$ cat config.mk
export PLATFORM = ihp-sg13g2
export DESIGN_NAME = uart_port_hub
export DESIGN_NICKNAME = d
export VERILOG_FILES = /design/src/rtl/uart_hub_pkg.sv /design/src/rtl/hub_fifo.sv /design/src/rtl/uart_port_hub.sv
export SDC_FILE = /design/constraint.sdc
export NUM_CORES = 1
export LEC_CHECK = 0
export BUFFER_PORTS_ARGS = -buffer_cell sg13g2_buf_2
export CAP_MARGIN = 10
export CELL_PAD_IN_SITES_DETAIL_PLACEMENT = 0
export CELL_PAD_IN_SITES_GLOBAL_PLACEMENT = 1
export CORE_UTILIZATION = 45
export DETAILED_ROUTE_END_ITERATION = 12
export HOLD_SLACK_MARGIN = 0.03
export PLACE_DENSITY_LB_ADDON = 0.1
export SYNTH_ARGS = -nofsm -noshare
export SYNTH_HDL_FRONTEND = slang
export SYNTH_SLANG_ARGS = --single-unit
$ cat constraint.sdc
create_clock -name clk -period 2.8 [get_ports clk]
set_input_delay 0.28 -clock clk [delete_from_list [all_inputs] [get_ports clk]]
set_output_delay 0.28 -clock clk [all_outputs]
set_load 0.01 [all_outputs]
$ cat src/rtl/uart_hub_pkg.sv
// Shared constants for the UART port hub: port map, status layout and
// drain FSM encoding.
package uart_hub_pkg;

  // Channel c uses base + 2c; hub registers sit above the channel window.
  localparam logic [3:0] RX_DATA  = 4'h0;
  localparam logic [3:0] RX_STAT  = 4'h1;
  localparam logic [3:0] LED      = 4'h8;
  localparam logic [3:0] IRQ_PEND = 4'h8;
  localparam logic [3:0] DISP_LO  = 4'h9;
  localparam logic [3:0] DISP_HI  = 4'hA;
  localparam logic [3:0] IRQ_MASK = 4'hB;

  // Status word layout for a channel status read.
  localparam int ST_RX_EMPTY  = 0;
  localparam int ST_RX_FULL   = 1;
  localparam int ST_TX_EMPTY  = 2;
  localparam int ST_TX_FULL   = 3;
  localparam int ST_RX_OVERRUN = 4;
  localparam int ST_TX_DROP   = 5;
  localparam int ST_COUNT     = 8;

  // TX drain: BLANK is the one-cycle gap after each load.
  typedef enum logic {
    DRAIN_IDLE  = 1'b0,
    DRAIN_BLANK = 1'b1
  } drain_state_e;

endpackage

$ cat src/rtl/hub_fifo.sv
// Byte FIFO with a separate occupancy counter so that full is
// count == DEPTH. A push into a full FIFO is accepted only when a pop
// happens on the same edge. Head reads as zero while empty.
module hub_fifo #(
  parameter int DEPTH = 8,
  parameter int W     = 8,
  parameter int CW    = $clog2(DEPTH) + 1
) (
  input  logic          clk,
  input  logic          rst,      // synchronous, active-low
  input  logic          push_i,
  input  logic [W-1:0]  din_i,
  input  logic          pop_i,
  output logic [W-1:0]  head_o,
  output logic          full_o,
  output logic          empty_o,
  output logic [CW-1:0] count_o
);

  localparam int AW = $clog2(DEPTH);

  logic [W-1:0]  mem_q [DEPTH];
  logic [AW-1:0] wptr_q, wptr_d;
  logic [AW-1:0] rptr_q, rptr_d;
  logic [CW-1:0] count_q, count_d;
  logic          do_push, do_pop;

  assign empty_o = (count_q == '0);
  assign full_o  = (count_q == CW'(DEPTH));
  assign count_o = count_q;
  assign head_o  = empty_o ? '0 : mem_q[rptr_q];

  assign do_pop  = pop_i & ~empty_o;
  assign do_push = push_i & (~full_o | do_pop);

  // Next-state for pointers and occupancy; pointers wrap naturally.
  always_comb begin
    wptr_d  = do_push ? wptr_q + AW'(1) : wptr_q;
    rptr_d  = do_pop  ? rptr_q + AW'(1) : rptr_q;
    count_d = count_q + CW'(do_push) - CW'(do_pop);
  end

  // Storage array; contents need no reset since count gates visibility.
  always_ff @(posedge clk) begin
    if (do_push) mem_q[wptr_q] <= din_i;
  end

  // Pointer and count registers.
  always_ff @(posedge clk) begin
    if (!rst) begin
      wptr_q  <= '0;
      rptr_q  <= '0;
      count_q <= '0;
    end else begin
      wptr_q  <= wptr_d;
      rptr_q  <= rptr_d;
      count_q <= count_d;
    end
  end

endmodule

$ cat src/rtl/uart_port_hub.sv
// Port-mapped hub between the TramelBlaze port bus and NCH UART engines:
// per-channel RX/TX FIFOs with sticky error flags, a maskable interrupt
// with ack handshake, and the LED / seven-segment display registers.
module uart_port_hub
  import uart_hub_pkg::*;
#(
  parameter int NCH   = 2,
  parameter int DEPTH = 8,
  parameter int CW    = $clog2(DEPTH) + 1
) (
  input  logic             clk,
  input  logic             rst,
  input  logic [15:0]      port_id,
  input  logic [15:0]      out_port,
  input  logic             read_strobe,
  input  logic             write_strobe,
  input  logic             interrupt_ack,
  output logic [15:0]      in_port,
  output logic             interrupt,
  input  logic [NCH*8-1:0] rx_data,
  input  logic [NCH-1:0]   rx_valid,
  input  logic [NCH-1:0]   tx_ready,
  output logic [NCH*8-1:0] tx_data,
  output logic [NCH-1:0]   tx_load,
  output logic [7:0]       leds,
  output logic [15:0]      disp
);

  logic [3:0] addr;
  logic       unused_bits;

  assign addr        = port_id[3:0];
  assign unused_bits = ^{port_id[15:4], out_port[15:8]};

  logic [NCH-1:0] rx_pop, rx_full, rx_empty, rx_ovr_set;
  logic [NCH-1:0] tx_wr, tx_push, tx_full, tx_empty, flag_clr;
  logic [CW-1:0]  rx_cnt  [NCH];
  logic [CW-1:0]  tx_cnt  [NCH];
  logic [7:0]     rx_head [NCH];
  logic [7:0]     tx_head [NCH];

  logic [NCH-1:0] rx_ovr_q, tx_drop_q;
  drain_state_e   drain_q [NCH];

  logic [7:0]     leds_q;
  logic [15:0]    disp_q;
  logic [NCH-1:0] mask_q, pend;
  logic           irq_q, irq_d;

  for (genvar c = 0; c < NCH; c++) begin : g_ch
    assign rx_pop[c]   = read_strobe  & (addr == RX_DATA + 4'(2*c));
    assign tx_wr[c]    = write_strobe & (addr == RX_DATA + 4'(2*c));
    assign flag_clr[c] = write_strobe & (addr == RX_STAT + 4'(2*c));

    // A pop on the same edge frees a slot, so only a true overflow drops.
    assign rx_ovr_set[c] = rx_valid[c] & rx_full[c] & ~rx_pop[c];
    // TX writes are refused whenever the FIFO is full at the write edge.
    assign tx_push[c]    = tx_wr[c] & ~tx_full[c];

    // Load is offered straight from IDLE so the engine sees it the cycle
    // the byte becomes available; the pop lands on the same edge.
    assign tx_load[c] = rst & (drain_q[c] == DRAIN_IDLE) &
                        (tx_cnt[c] != '0) & tx_ready[c];
    assign tx_data[8*c +: 8] = tx_head[c];

    hub_fifo #(.DEPTH(DEPTH), .W(8), .CW(CW)) u_rx (
      .clk     (clk),
      .rst     (rst),
      .push_i  (rx_valid[c]),
      .din_i   (rx_data[8*c +: 8]),
      .pop_i   (rx_pop[c]),
      .head_o  (rx_head[c]),
      .full_o  (rx_full[c]),
      .empty_o (rx_empty[c]),
      .count_o (rx_cnt[c])
    );

    hub_fifo #(.DEPTH(DEPTH), .W(8), .CW(CW)) u_tx (
      .clk     (clk),
      .rst     (rst),
      .push_i  (tx_push[c]),
      .din_i   (out_port[7:0]),
      .pop_i   (tx_load[c]),
      .head_o  (tx_head[c]),
      .full_o  (tx_full[c]),
      .empty_o (tx_empty[c]),
      .count_o (tx_cnt[c])
    );
  end

  // Sticky error flags and the per-channel drain FSMs.
  always_ff @(posedge clk) begin
    if (!rst) begin
      rx_ovr_q  <= '0;
      tx_drop_q <= '0;
      for (int c = 0; c < NCH; c++) drain_q[c] <= DRAIN_IDLE;
    end else begin
      for (int c = 0; c < NCH; c++) begin
        // A new overrun on the clearing edge is kept rather than lost.
        if (flag_clr[c]) begin
          rx_ovr_q[c]  <= 1'b0;
          tx_drop_q[c] <= 1'b0;
        end
        if (rx_ovr_set[c])           rx_ovr_q[c]  <= 1'b1;
        if (tx_wr[c] & tx_full[c])   tx_drop_q[c] <= 1'b1;
        case (drain_q[c])
          DRAIN_IDLE:  if (tx_load[c]) drain_q[c] <= DRAIN_BLANK;
          default:     drain_q[c] <= DRAIN_IDLE;
        endcase
      end
    end
  end

  // LED, display and interrupt mask registers.
  always_ff @(posedge clk) begin
    if (!rst) begin
      leds_q <= '0;
      disp_q <= '0;
      mask_q <= '1;
    end else if (write_strobe) begin
      case (addr)
        LED:      leds_q       <= out_port[7:0];
        DISP_LO:  disp_q[7:0]  <= out_port[7:0];
        DISP_HI:  disp_q[15:8] <= out_port[7:0];
        IRQ_MASK: mask_q       <= out_port[NCH-1:0];
        default:  ;
      endcase
    end
  end

  assign pend = ~rx_empty & mask_q;

  // Interrupt next-state: ack always wins, otherwise any pending sets it.
  always_comb begin
    irq_d = irq_q;
    if (interrupt_ack)  irq_d = 1'b0;
    else if (|pend)     irq_d = 1'b1;
  end

  // Registered interrupt request.
  always_ff @(posedge clk) begin
    if (!rst) irq_q <= 1'b0;
    else      irq_q <= irq_d;
  end

  // Read mux, combinational from the port address.
  always_comb begin
    in_port = '0;
    for (int c = 0; c < NCH; c++) begin
      if (addr == RX_DATA + 4'(2*c)) begin
        in_port = {8'h00, rx_head[c]};
      end else if (addr == RX_STAT + 4'(2*c)) begin
        in_port[ST_RX_EMPTY]    = rx_empty[c];
        in_port[ST_RX_FULL]     = rx_full[c];
        in_port[ST_TX_EMPTY]    = tx_empty[c];
        in_port[ST_TX_FULL]     = tx_full[c];
        in_port[ST_RX_OVERRUN]  = rx_ovr_q[c];
        in_port[ST_TX_DROP]     = tx_drop_q[c];
        in_port[ST_COUNT +: CW] = rx_cnt[c];
      end
    end
    if (addr == IRQ_PEND)      in_port = 16'(pend);
    else if (addr == IRQ_MASK) in_port = 16'(mask_q);
  end

  assign interrupt = irq_q;
  assign leds      = leds_q;
  assign disp      = disp_q;

endmodule

==> results.sh, run 1 <==
export IMPL_status="finished clean"
export IMPL_ant_nets=0
export IMPL_drv_cap=0
export IMPL_routed_wl_mm=51.7
export IMPL_cts_buffer_depth=3
export IMPL_crit_path_max_fanout=8
export IMPL_tritoncts="built"
export IMPL_grt_pass1_vias=11100
export IMPL_first_pass_iters=4
export IMPL_path_class="reg2out"
export IMPL_placedCellCount=1683
export IMPL_htreeDepth=3
export IMPL_top_layer_used="Metal4"
export IMPL_fin_ws_ns=0.582
export IMPL_dr_wl_metal4_um=424
export IMPL_drive_gt1_frac=0.0948
export IMPL_clk_pin_slew_ns=0.03
export IMPL_synth_top_area_cell="dfrbpq_1"
export IMPL_io_buffers=91
export IMPL_fmax_mhz=451
export IMPL_critPathCaptureType="output port"
export IMPL_synth_seq_cells=341
export IMPL_antennaDiodeCount=0
export IMPL_grt_max_degree=9
export IMPL_wl_metal2_mm=27.6
export IMPL_yosys_warnings=1
export IMPL_syn_area_per_cell_um2=22.8
export IMPL_nNetsFinal=1794
export IMPL_num_vias=10200
export IMPL_critical_path_required_ns=2.52
export IMPL_rows=67
export IMPL_grt_pass1_wl_mm=78.9
export IMPL_setup_viol=0
export IMPL_yosys_top_cells_area="dfrbpq_1, mux2_1, mux4_1"
export IMPL_core_region_area_um2=65200
export IMPL_synthCells=1313
export IMPL_hold_violations=0
export IMPL_dieArea_um2=85700
export IMPL_synth_top_cell_area_share=0.559
export IMPL_routed_via_density=5.87
export IMPL_drv_slew=0
export IMPL_leakage_uw=2.10
export IMPL_place_area_um2=32400
export IMPL_fin_setup_tns_ns=0
export IMPL_dp_hpwl_mm=37.8
export IMPL_die_w_um=293
export IMPL_worstSetupStartpointType="register"
export IMPL_die_h_um=293
export IMPL_ctsHoldBuffers=0
export IMPL_routed_wl_metal3_mm=23.7
export IMPL_worst_slew_pin_slew_ns=0.652
export IMPL_post_place_ws_ns=0.708
export IMPL_synth_area_um2=29900
export IMPL_fin_skew_ns=0.0111
export IMPL_max_vdd_ir_drop_mv=18.0
export IMPL_seqCellArea_um2=16700
export IMPL_grt_overflow=0
export IMPL_mostFrequentLayoutCells="dfrbpq_1, tiehi, mux2_1, buf_2, buf_1"
export IMPL_place_congestion=0.469
export IMPL_fin_crit_sh=0.792
export IMPL_powerDensity_nw_per_um2=350
export IMPL_hold_path_class="in2reg"
export IMPL_wl_per_cell_um=29.7
export IMPL_clk_latency_ns=0.33
export IMPL_relSlewSlack=0.740
export IMPL_fanout_violations=0
export IMPL_nWellTaps=0
export IMPL_drc_errors=0
export IMPL_start_util=0.459
export IMPL_postCtsSetupBuffers=0
export IMPL_drt_iter0_drc=382
export IMPL_flow_area_growth_from_synthesis_pct=16.6
export IMPL_gr_usage_all_layers=0.0789
export IMPL_total_power_uw=12200
export IMPL_cts_buffers_inserted=52
export IMPL_cts_sinks=341
export IMPL_clock_root_buffer="buf_8"
export IMPL_crit_arrival_ns=1.94
export IMPL_antenna_found_initial=0
export IMPL_final_area_um2=34900
export IMPL_cts_repair_resized=0
export IMPL_num_io_pins=116
export IMPL_layout_min_cycle_time_ns=2.22
export IMPL_final_cells=1741
export IMPL_ys_seq_area_frac=0.559
export IMPL_multi_input_area_um2=11600
export IMPL_rsz0062_at_grt="false"
export IMPL_ys_types=37
export IMPL_nFillCells=3411
==> critical path, cell delays in order, from the launching register on <==
cell and delay [ns]:
dfrbpq_1 0.27, or4_1 0.25, nand2_1 0.11, buf_1 0.19, nor4_1 0.37, a221oi_1 0.20
o21ai_1 0.10, buf_2 0.12
==> cell usage after synthesis (all sizes together) <==
cell type,instances
a21oi,74
xnor2,17
nand2b,22
xor2,7
o21ai,49
or2,2
or4,2
nor2,78
nand3b,7
and3,9
and2,13
a21o,2
a22oi,12
nand3,20
tielo,1
buf,155
nand4,16
nor3,14
mux4,60
nor2b,10
dfrbpq,341
inv,19
mux2,272
and4,1
or3,2
tiehi,1
a221oi,11
nand2,75
nor4,21
==> layout make-up <==
cell class | instances | area share
multi-input cells | 796 | 0.334
inverters | 19 | 0.00297
clock buffers | 58 | 0.0692
flip-flops and latches | 341 | 0.479
repair buffers | 182 | 0.0427
tie cells | 345 | 0.0718
==> cell families after synthesis <==
logic type / Yosys count / share of synthesized area
buffers and inverters: 174 / 0.0511
AND/OR/NAND/NOR: 292 / 0.0883
XOR/XNOR: 24 / 0.0117
multiplexers: 332 / 0.242
flip-flops: 341 / 0.559
other: 2 / 0.000486
AO/OA/AOI/OAI: 148 / 0.0479
==> path summary, 6_finish.rpt <==
path                                         startpoint                       end  slack, ns  depth (start not counted)
worst max-delay path            g_ch[0].u_rx.count_o[1]                in_port[4]       0.58                          7
worst min-delay path                      interrupt_ack                 interrupt       0.11                          2
worst max register to register  g_ch[0].u_rx.count_o[0]  g_ch[0].u_rx.mem_q[3][7]       1.14                          6
worst min register to register                 disp[11]                  disp[11]       0.31                          2
==> per-layer routing <==
metal / vias up / global-route usage
Metal4: 0 / 0
Metal1: 5481 / -
Metal3: 59 / 0.133
Metal2: 4683 / 0.188
Metal5: - / 0
==> per-stage QoR <==
stage                util  hold slack (ns)
global placement    0.498            0.295
detailed placement  0.498            0.299
floorplan               -            0.283
finish              0.535            0.113
CTS                 0.535           0.0892
global route        0.535           0.0815
==> power breakdown <==
| group | switching [uW] | internal [uW] |
|---|---|---|
| combinational | 318 | 415 |
| clock | 1430 | 2740 |
| sequential | 139 | 7140 |
==> flip-flops by register name, summed over array words and instances, names as in the netlist, named ones only <==
signal,flops
g_ch.u_rx.wptr_q,6
g_ch.u_tx.count_o,8
interrupt,1
g_ch.u_tx.wptr_q,6
disp,16
g_ch.u_tx.rptr_q,6
mask_q,2
g_ch.u_rx.count_o,8
leds,8
drain_q,2
g_ch.u_rx.rptr_q,6
g_ch.u_tx.mem_q,128
g_ch.u_rx.mem_q,128
rx_ovr_q,2
tx_drop_q,2
Note: power is estimated with default switching activity, not from simulation.
==> run 2, diff against run 1 <==
==> constraint.sdc (replaced) <==
create_clock -name clk -period 2.3 [get_ports clk]
set_input_delay 0.23 -clock clk [delete_from_list [all_inputs] [get_ports clk]]
set_output_delay 0.23 -clock clk [all_outputs]
set_load 0.01 [all_outputs]
==> results.sh, run 2 (same netlist as run 1, synthesis figures left out) <==
export IMPL_fin_setup_tns_ns=0
export IMPL_rows=67
export IMPL_fin_skew_ns=0.00857
export IMPL_drive_gt1_frac=0.0996
export IMPL_nWellTaps=0
export IMPL_worstSetupStartpointType="register"
export IMPL_r2r_setup_slack_ns=0.73
export IMPL_routed_wl_mm=52.3
export IMPL_start_util=0.459
export IMPL_flow_area_growth_from_synthesis_pct=17.4
export IMPL_grt_pass1_wl_mm=79.6
export IMPL_antennaDiodeCount=0
export IMPL_setup_viol=0
export IMPL_path_class="reg2out"
export IMPL_crit_arrival_ns=1.80
export IMPL_ant_nets=0
export IMPL_critPathBufInv=2
export IMPL_r2r_end="g_ch[0].u_rx.mem_q[1][4]"
export IMPL_num_io_pins=116
export IMPL_antenna_found_initial=0
export IMPL_die_w_um=293
export IMPL_hp_start="interrupt_ack"
export IMPL_critPathSlowestCell="dfrbpq_1"
export IMPL_dp_hpwl_mm=38.3
export IMPL_wl_metal2_mm=27.9
export IMPL_die_h_um=293
export IMPL_core_region_area_um2=65200
export IMPL_crit_path_max_fanout=8
export IMPL_place_congestion=0.473
export IMPL_gr_usage_all_layers=0.0798
export IMPL_powerDensity_nw_per_um2=424
export IMPL_fin_crit_sh=0.884
export IMPL_fanout_violations=0
export IMPL_clk_latency_ns=0.33
export IMPL_io_buffers=91
export IMPL_cp_top_family="buffers and inverters"
export IMPL_reg2reg_depth=5
export IMPL_postCtsSetupBuffers=0
export IMPL_critical_path_required_ns=2.07
export IMPL_clk_pin_slew_ns=0.03
export IMPL_dieArea_um2=85700
export IMPL_layout_min_cycle_time_ns=2.03
export IMPL_cp_cell_sequence="buf_1 -> mux2_1 -> nor2_1 -> nor4_1 -> a221oi_1 -> o21ai_1 -> buf_2"
export IMPL_hold_path_depth=2
export IMPL_htreeDepth=3
export IMPL_max_vdd_ir_drop_mv=6.18
export IMPL_drc_errors=0
export IMPL_critPathCaptureType="output port"
export IMPL_max_stage_delay_ns=0.35
export IMPL_final_cells=1767
export IMPL_cts_buffers_inserted=52
export IMPL_ctsHoldBuffers=0
export IMPL_drv_cap=0
export IMPL_r2r_start="g_ch[0].u_rx.count_o[1]"
export IMPL_routed_wl_metal3_mm=24.0
export IMPL_cts_buffer_depth=3
export IMPL_hold_end="interrupt"
export IMPL_hold_violations=0
export IMPL_dr_wl_metal4_um=367
export IMPL_drv_slew=0
export IMPL_grt_max_degree=9
export IMPL_cts_repair_resized=0
export IMPL_finish_utilization=0.538
export IMPL_tritoncts="built"
export IMPL_nNetsFinal=1820
export IMPL_leakage_uw=2.08
export IMPL_fmax_mhz=492
export IMPL_clock_root_buffer="buf_8"
export IMPL_drt_iter0_drc=366
export IMPL_cts_sinks=341
export IMPL_grt_pass1_vias=11200
export IMPL_wl_per_cell_um=29.6
export IMPL_hold_path_class="in2reg"
export IMPL_grt_overflow=0
export IMPL_rsz0062_at_grt="false"
export IMPL_first_pass_iters=4
export IMPL_mostFrequentLayoutCells="dfrbpq_1, tiehi, mux2_1, buf_1, buf_2"
export IMPL_routed_via_density=5.77
export IMPL_whs_ns=0.0685
export IMPL_placedCellCount=1709
export IMPL_relSlewSlack=0.766
export IMPL_worst_slew_pin_slew_ns=0.588
export IMPL_num_vias=10200
export IMPL_status="finished clean"
-- run 2: cell count changes in the layout (fill, tap and decap cells not counted) --
cell   previous run  this run
buf_1            89       104
buf_2            93       103
buf_8            10        11
-- run 2: where the power goes --
part	switching [uW]	internal, uW
combinational	385	509
clock	1770	3330
sequential	172	8700
-- run 2: layout make-up --
| cell class | count | area, um2 |
|---|---|---|
| clock buffers | 58 | 2410 |
| fillers | 3465 | 30100 |
| inverters | 19 | 103 |
| multi-input cells | 796 | 11600 |
| flip-flops and latches | 341 | 16700 |
| tie cells | 345 | 2500 |
| repair buffers | 208 | 1710 |
-- run 2: how the worst max path moves through the flow --
stage / start / endpoint / slack [ns] / depth (start not counted)
final: register / in_port[4] / 0.27 / 7
after global routing: g_ch[0].u_tx.count_o[0] / tx_data[0] / 0.09 / 5
after CTS: register / in_port[5] / 0.20 / 6
after detailed placement: port_id[1] / in_port[2] / 0.44 / 7
after global placement: port_id[1] / in_port[5] / 0.46 / 7
after floorplan: port_id[1] / g_ch[0].u_tx.mem_q[5][0] / 0.97 / 9
-- run 2: routing by layer --
layer	vias up	global-route usage	share of wire
Metal1	5543	-	-
Metal2	4598	0.188	0.53
Metal3	59	0.135	0.46
Metal4	0	0.000549	0.0070
Metal5	-	0	0
-- run 2: per-stage QoR --
stage | area, um2 | total power (uW) | setup WS [ns]
after global placement | 32700 | 9810 | 0.456
final | 35100 | 14900 | 0.267
after detailed placement | 32700 | 9830 | 0.438
after floorplan | 32400 | 9600 | 0.973
after global routing | 35100 | 15300 | 0.0882
after CTS | 35100 | 14900 | 0.202
-- run 2: worst reg2reg max path, stage delays in order, from the launching register on --
cell and delay (ns):
dfrbpq_1 0.24, nor4_1 0.42, a21oi_1 0.23, nand2_1 0.19, buf_2 0.19, mux2_1 0.19
==> run 3, diff against run 2 <==
--- a/config.mk
+++ b/config.mk
@@ -10,6 +10,7 @@
 export CELL_PAD_IN_SITES_DETAIL_PLACEMENT = 0
 export CELL_PAD_IN_SITES_GLOBAL_PLACEMENT = 1
 export CORE_UTILIZATION = 45
+export CTS_BUF_LIST = sg13g2_buf_16
 export DETAILED_ROUTE_END_ITERATION = 12
 export HOLD_SLACK_MARGIN = 0.03
 export PLACE_DENSITY_LB_ADDON = 0.1
==> results.sh, run 3 (same netlist as run 1, synthesis figures left out) <==
export IMPL_postCtsSetupBuffers=0
export IMPL_htreeDepth=3
export IMPL_cts_buffer_depth=3
export IMPL_routed_wl_mm=52.2
export IMPL_cts_sinks=341
export IMPL_nFillCells=3451
export IMPL_grt_pass1_vias=11100
export IMPL_fin_setup_tns_ns=0
export IMPL_fin_skew_ns=0.00915
export IMPL_r2r_setup_slack_ns=0.73
export IMPL_multi_input_area_um2=11600
export IMPL_rsz0062_at_grt="false"
export IMPL_cts_buffers_inserted=52
export IMPL_start_util=0.459
export IMPL_routed_wl_metal3_mm=23.9
export IMPL_fin_crit_sh=0.872
export IMPL_crit_path_frequent_cell="buf_2"
export IMPL_dieArea_um2=85700
export IMPL_core_region_area_um2=65200
export IMPL_grt_max_degree=9
export IMPL_cp_cell_sequence="buf_2 -> buf_1 -> mux4_1 -> a21oi_1 -> o21ai_1 -> buf_2"
export IMPL_critical_path_required_ns=2.07
export IMPL_drive_gt1_frac=0.0996
export IMPL_setup_viol=0
export IMPL_critPathCaptureType="output port"
export IMPL_finish_utilization=0.541
export IMPL_critPathBufInv=3
export IMPL_flow_area_growth_from_synthesis_pct=18.0
export IMPL_clk_latency_ns=0.28
export IMPL_relSlewSlack=0.773
export IMPL_clock_root_buffer="buf_16"
export IMPL_mostFrequentLayoutCells="dfrbpq_1, tiehi, mux2_1, buf_1, buf_2"
export IMPL_cts_repair_resized=0
export IMPL_wl_metal2_mm=28.1
export IMPL_io_buffers=91
export IMPL_first_pass_iters=4
export IMPL_crit_arrival_ns=1.77
export IMPL_num_vias=10200
export IMPL_place_congestion=0.473
export IMPL_routed_via_density=5.77
export IMPL_leakage_uw=2.08
export IMPL_cp_top_family="buffers and inverters"
export IMPL_dp_hpwl_mm=38.3
export IMPL_num_io_pins=116
export IMPL_nWellTaps=0
export IMPL_die_w_um=293
export IMPL_ctsHoldBuffers=0
export IMPL_ant_nets=0
export IMPL_fmax_mhz=499
export IMPL_clk_pin_slew_ns=0.03
export IMPL_drv_cap=0
export IMPL_rows=67
export IMPL_fanout_violations=0
export IMPL_nNetsFinal=1820
export IMPL_status="finished clean"
export IMPL_critPathSlowestCell="dfrbpq_1"
export IMPL_layout_min_cycle_time_ns=2.00
export IMPL_powerDensity_nw_per_um2=431
export IMPL_hold_violations=0
export IMPL_hold_path_class="in2reg"
export IMPL_drt_iter0_drc=352
export IMPL_max_vdd_ir_drop_mv=5.79
export IMPL_die_h_um=293
export IMPL_wl_per_cell_um=29.6
export IMPL_tritoncts="built"
export IMPL_seqCellArea_um2=16700
export IMPL_worst_slew_pin_slew_ns=0.570
export IMPL_gr_usage_all_layers=0.0797
export IMPL_grt_pass1_wl_mm=79.5
export IMPL_dr_wl_metal4_um=224
export IMPL_antennaDiodeCount=0
export IMPL_drv_slew=0
export IMPL_max_stage_delay_ns=0.40
export IMPL_crit_path_max_fanout=8
export IMPL_path_class="reg2out"
export IMPL_grt_overflow=0
export IMPL_drc_errors=0
export IMPL_worstSetupStartpointType="register"
export IMPL_antenna_found_initial=0
-- run 3: per-stage QoR --
stage | cell area [um2] | total power (uW) | hold WS, ns | setup WS, ns | cells
after floorplan | 32400 | 9600 | 0.283 | 0.973 | 1656
final | 35300 | 15200 | 0.118 | 0.295 | 1767
after CTS | 35300 | 15300 | 0.0843 | 0.249 | 1767
after global placement | 32700 | 9810 | 0.294 | 0.456 | 1709
after detailed placement | 32700 | 9830 | 0.296 | 0.438 | 1709
after global routing | 35300 | 15600 | 0.0891 | 0.147 | 1767
-- run 3: metal layers --
metal / up-vias / GRT usage / share of wire
Metal1: 5545 / - / -
Metal2: 4617 / 0.190 / 0.54
Metal3: 36 / 0.134 / 0.46
Metal4: 0 / 0 / 0.0043
Metal5: - / 0 / 0
-- run 3: cell type report --
cell class,instances,area share
inverters,19,0.00293
flip-flops and latches,341,0.474
clock inverters,1,0.000309
tie cells,345,0.0710
repair buffers,208,0.0486
clock buffers,57,0.0733
multi-input cells,796,0.330
-- run 3: worst paths after layout --
check,startpoint,cells past startpoint,to
hold / removal,interrupt_ack,2,interrupt
setup / recovery,register,6,in_port[5]
hold reg to reg,disp[13],2,disp[13]
setup reg to reg,g_ch[0].u_rx.count_o[1],5,g_ch[0].u_rx.mem_q[1][4]
-- run 3: worst reg2reg max path, stage by stage, from the launching register on --
cell	delay, ns
dfrbpq_1	0.24
nor4_1	0.42
a21oi_1	0.23
nand2_1	0.19
buf_2	0.19
mux2_1	0.19
-- run 3: report_power, final --
part | switching, uW | internal (uW)
logic | 384 | 509
clock network | 1830 | 3610
registers | 171 | 8700
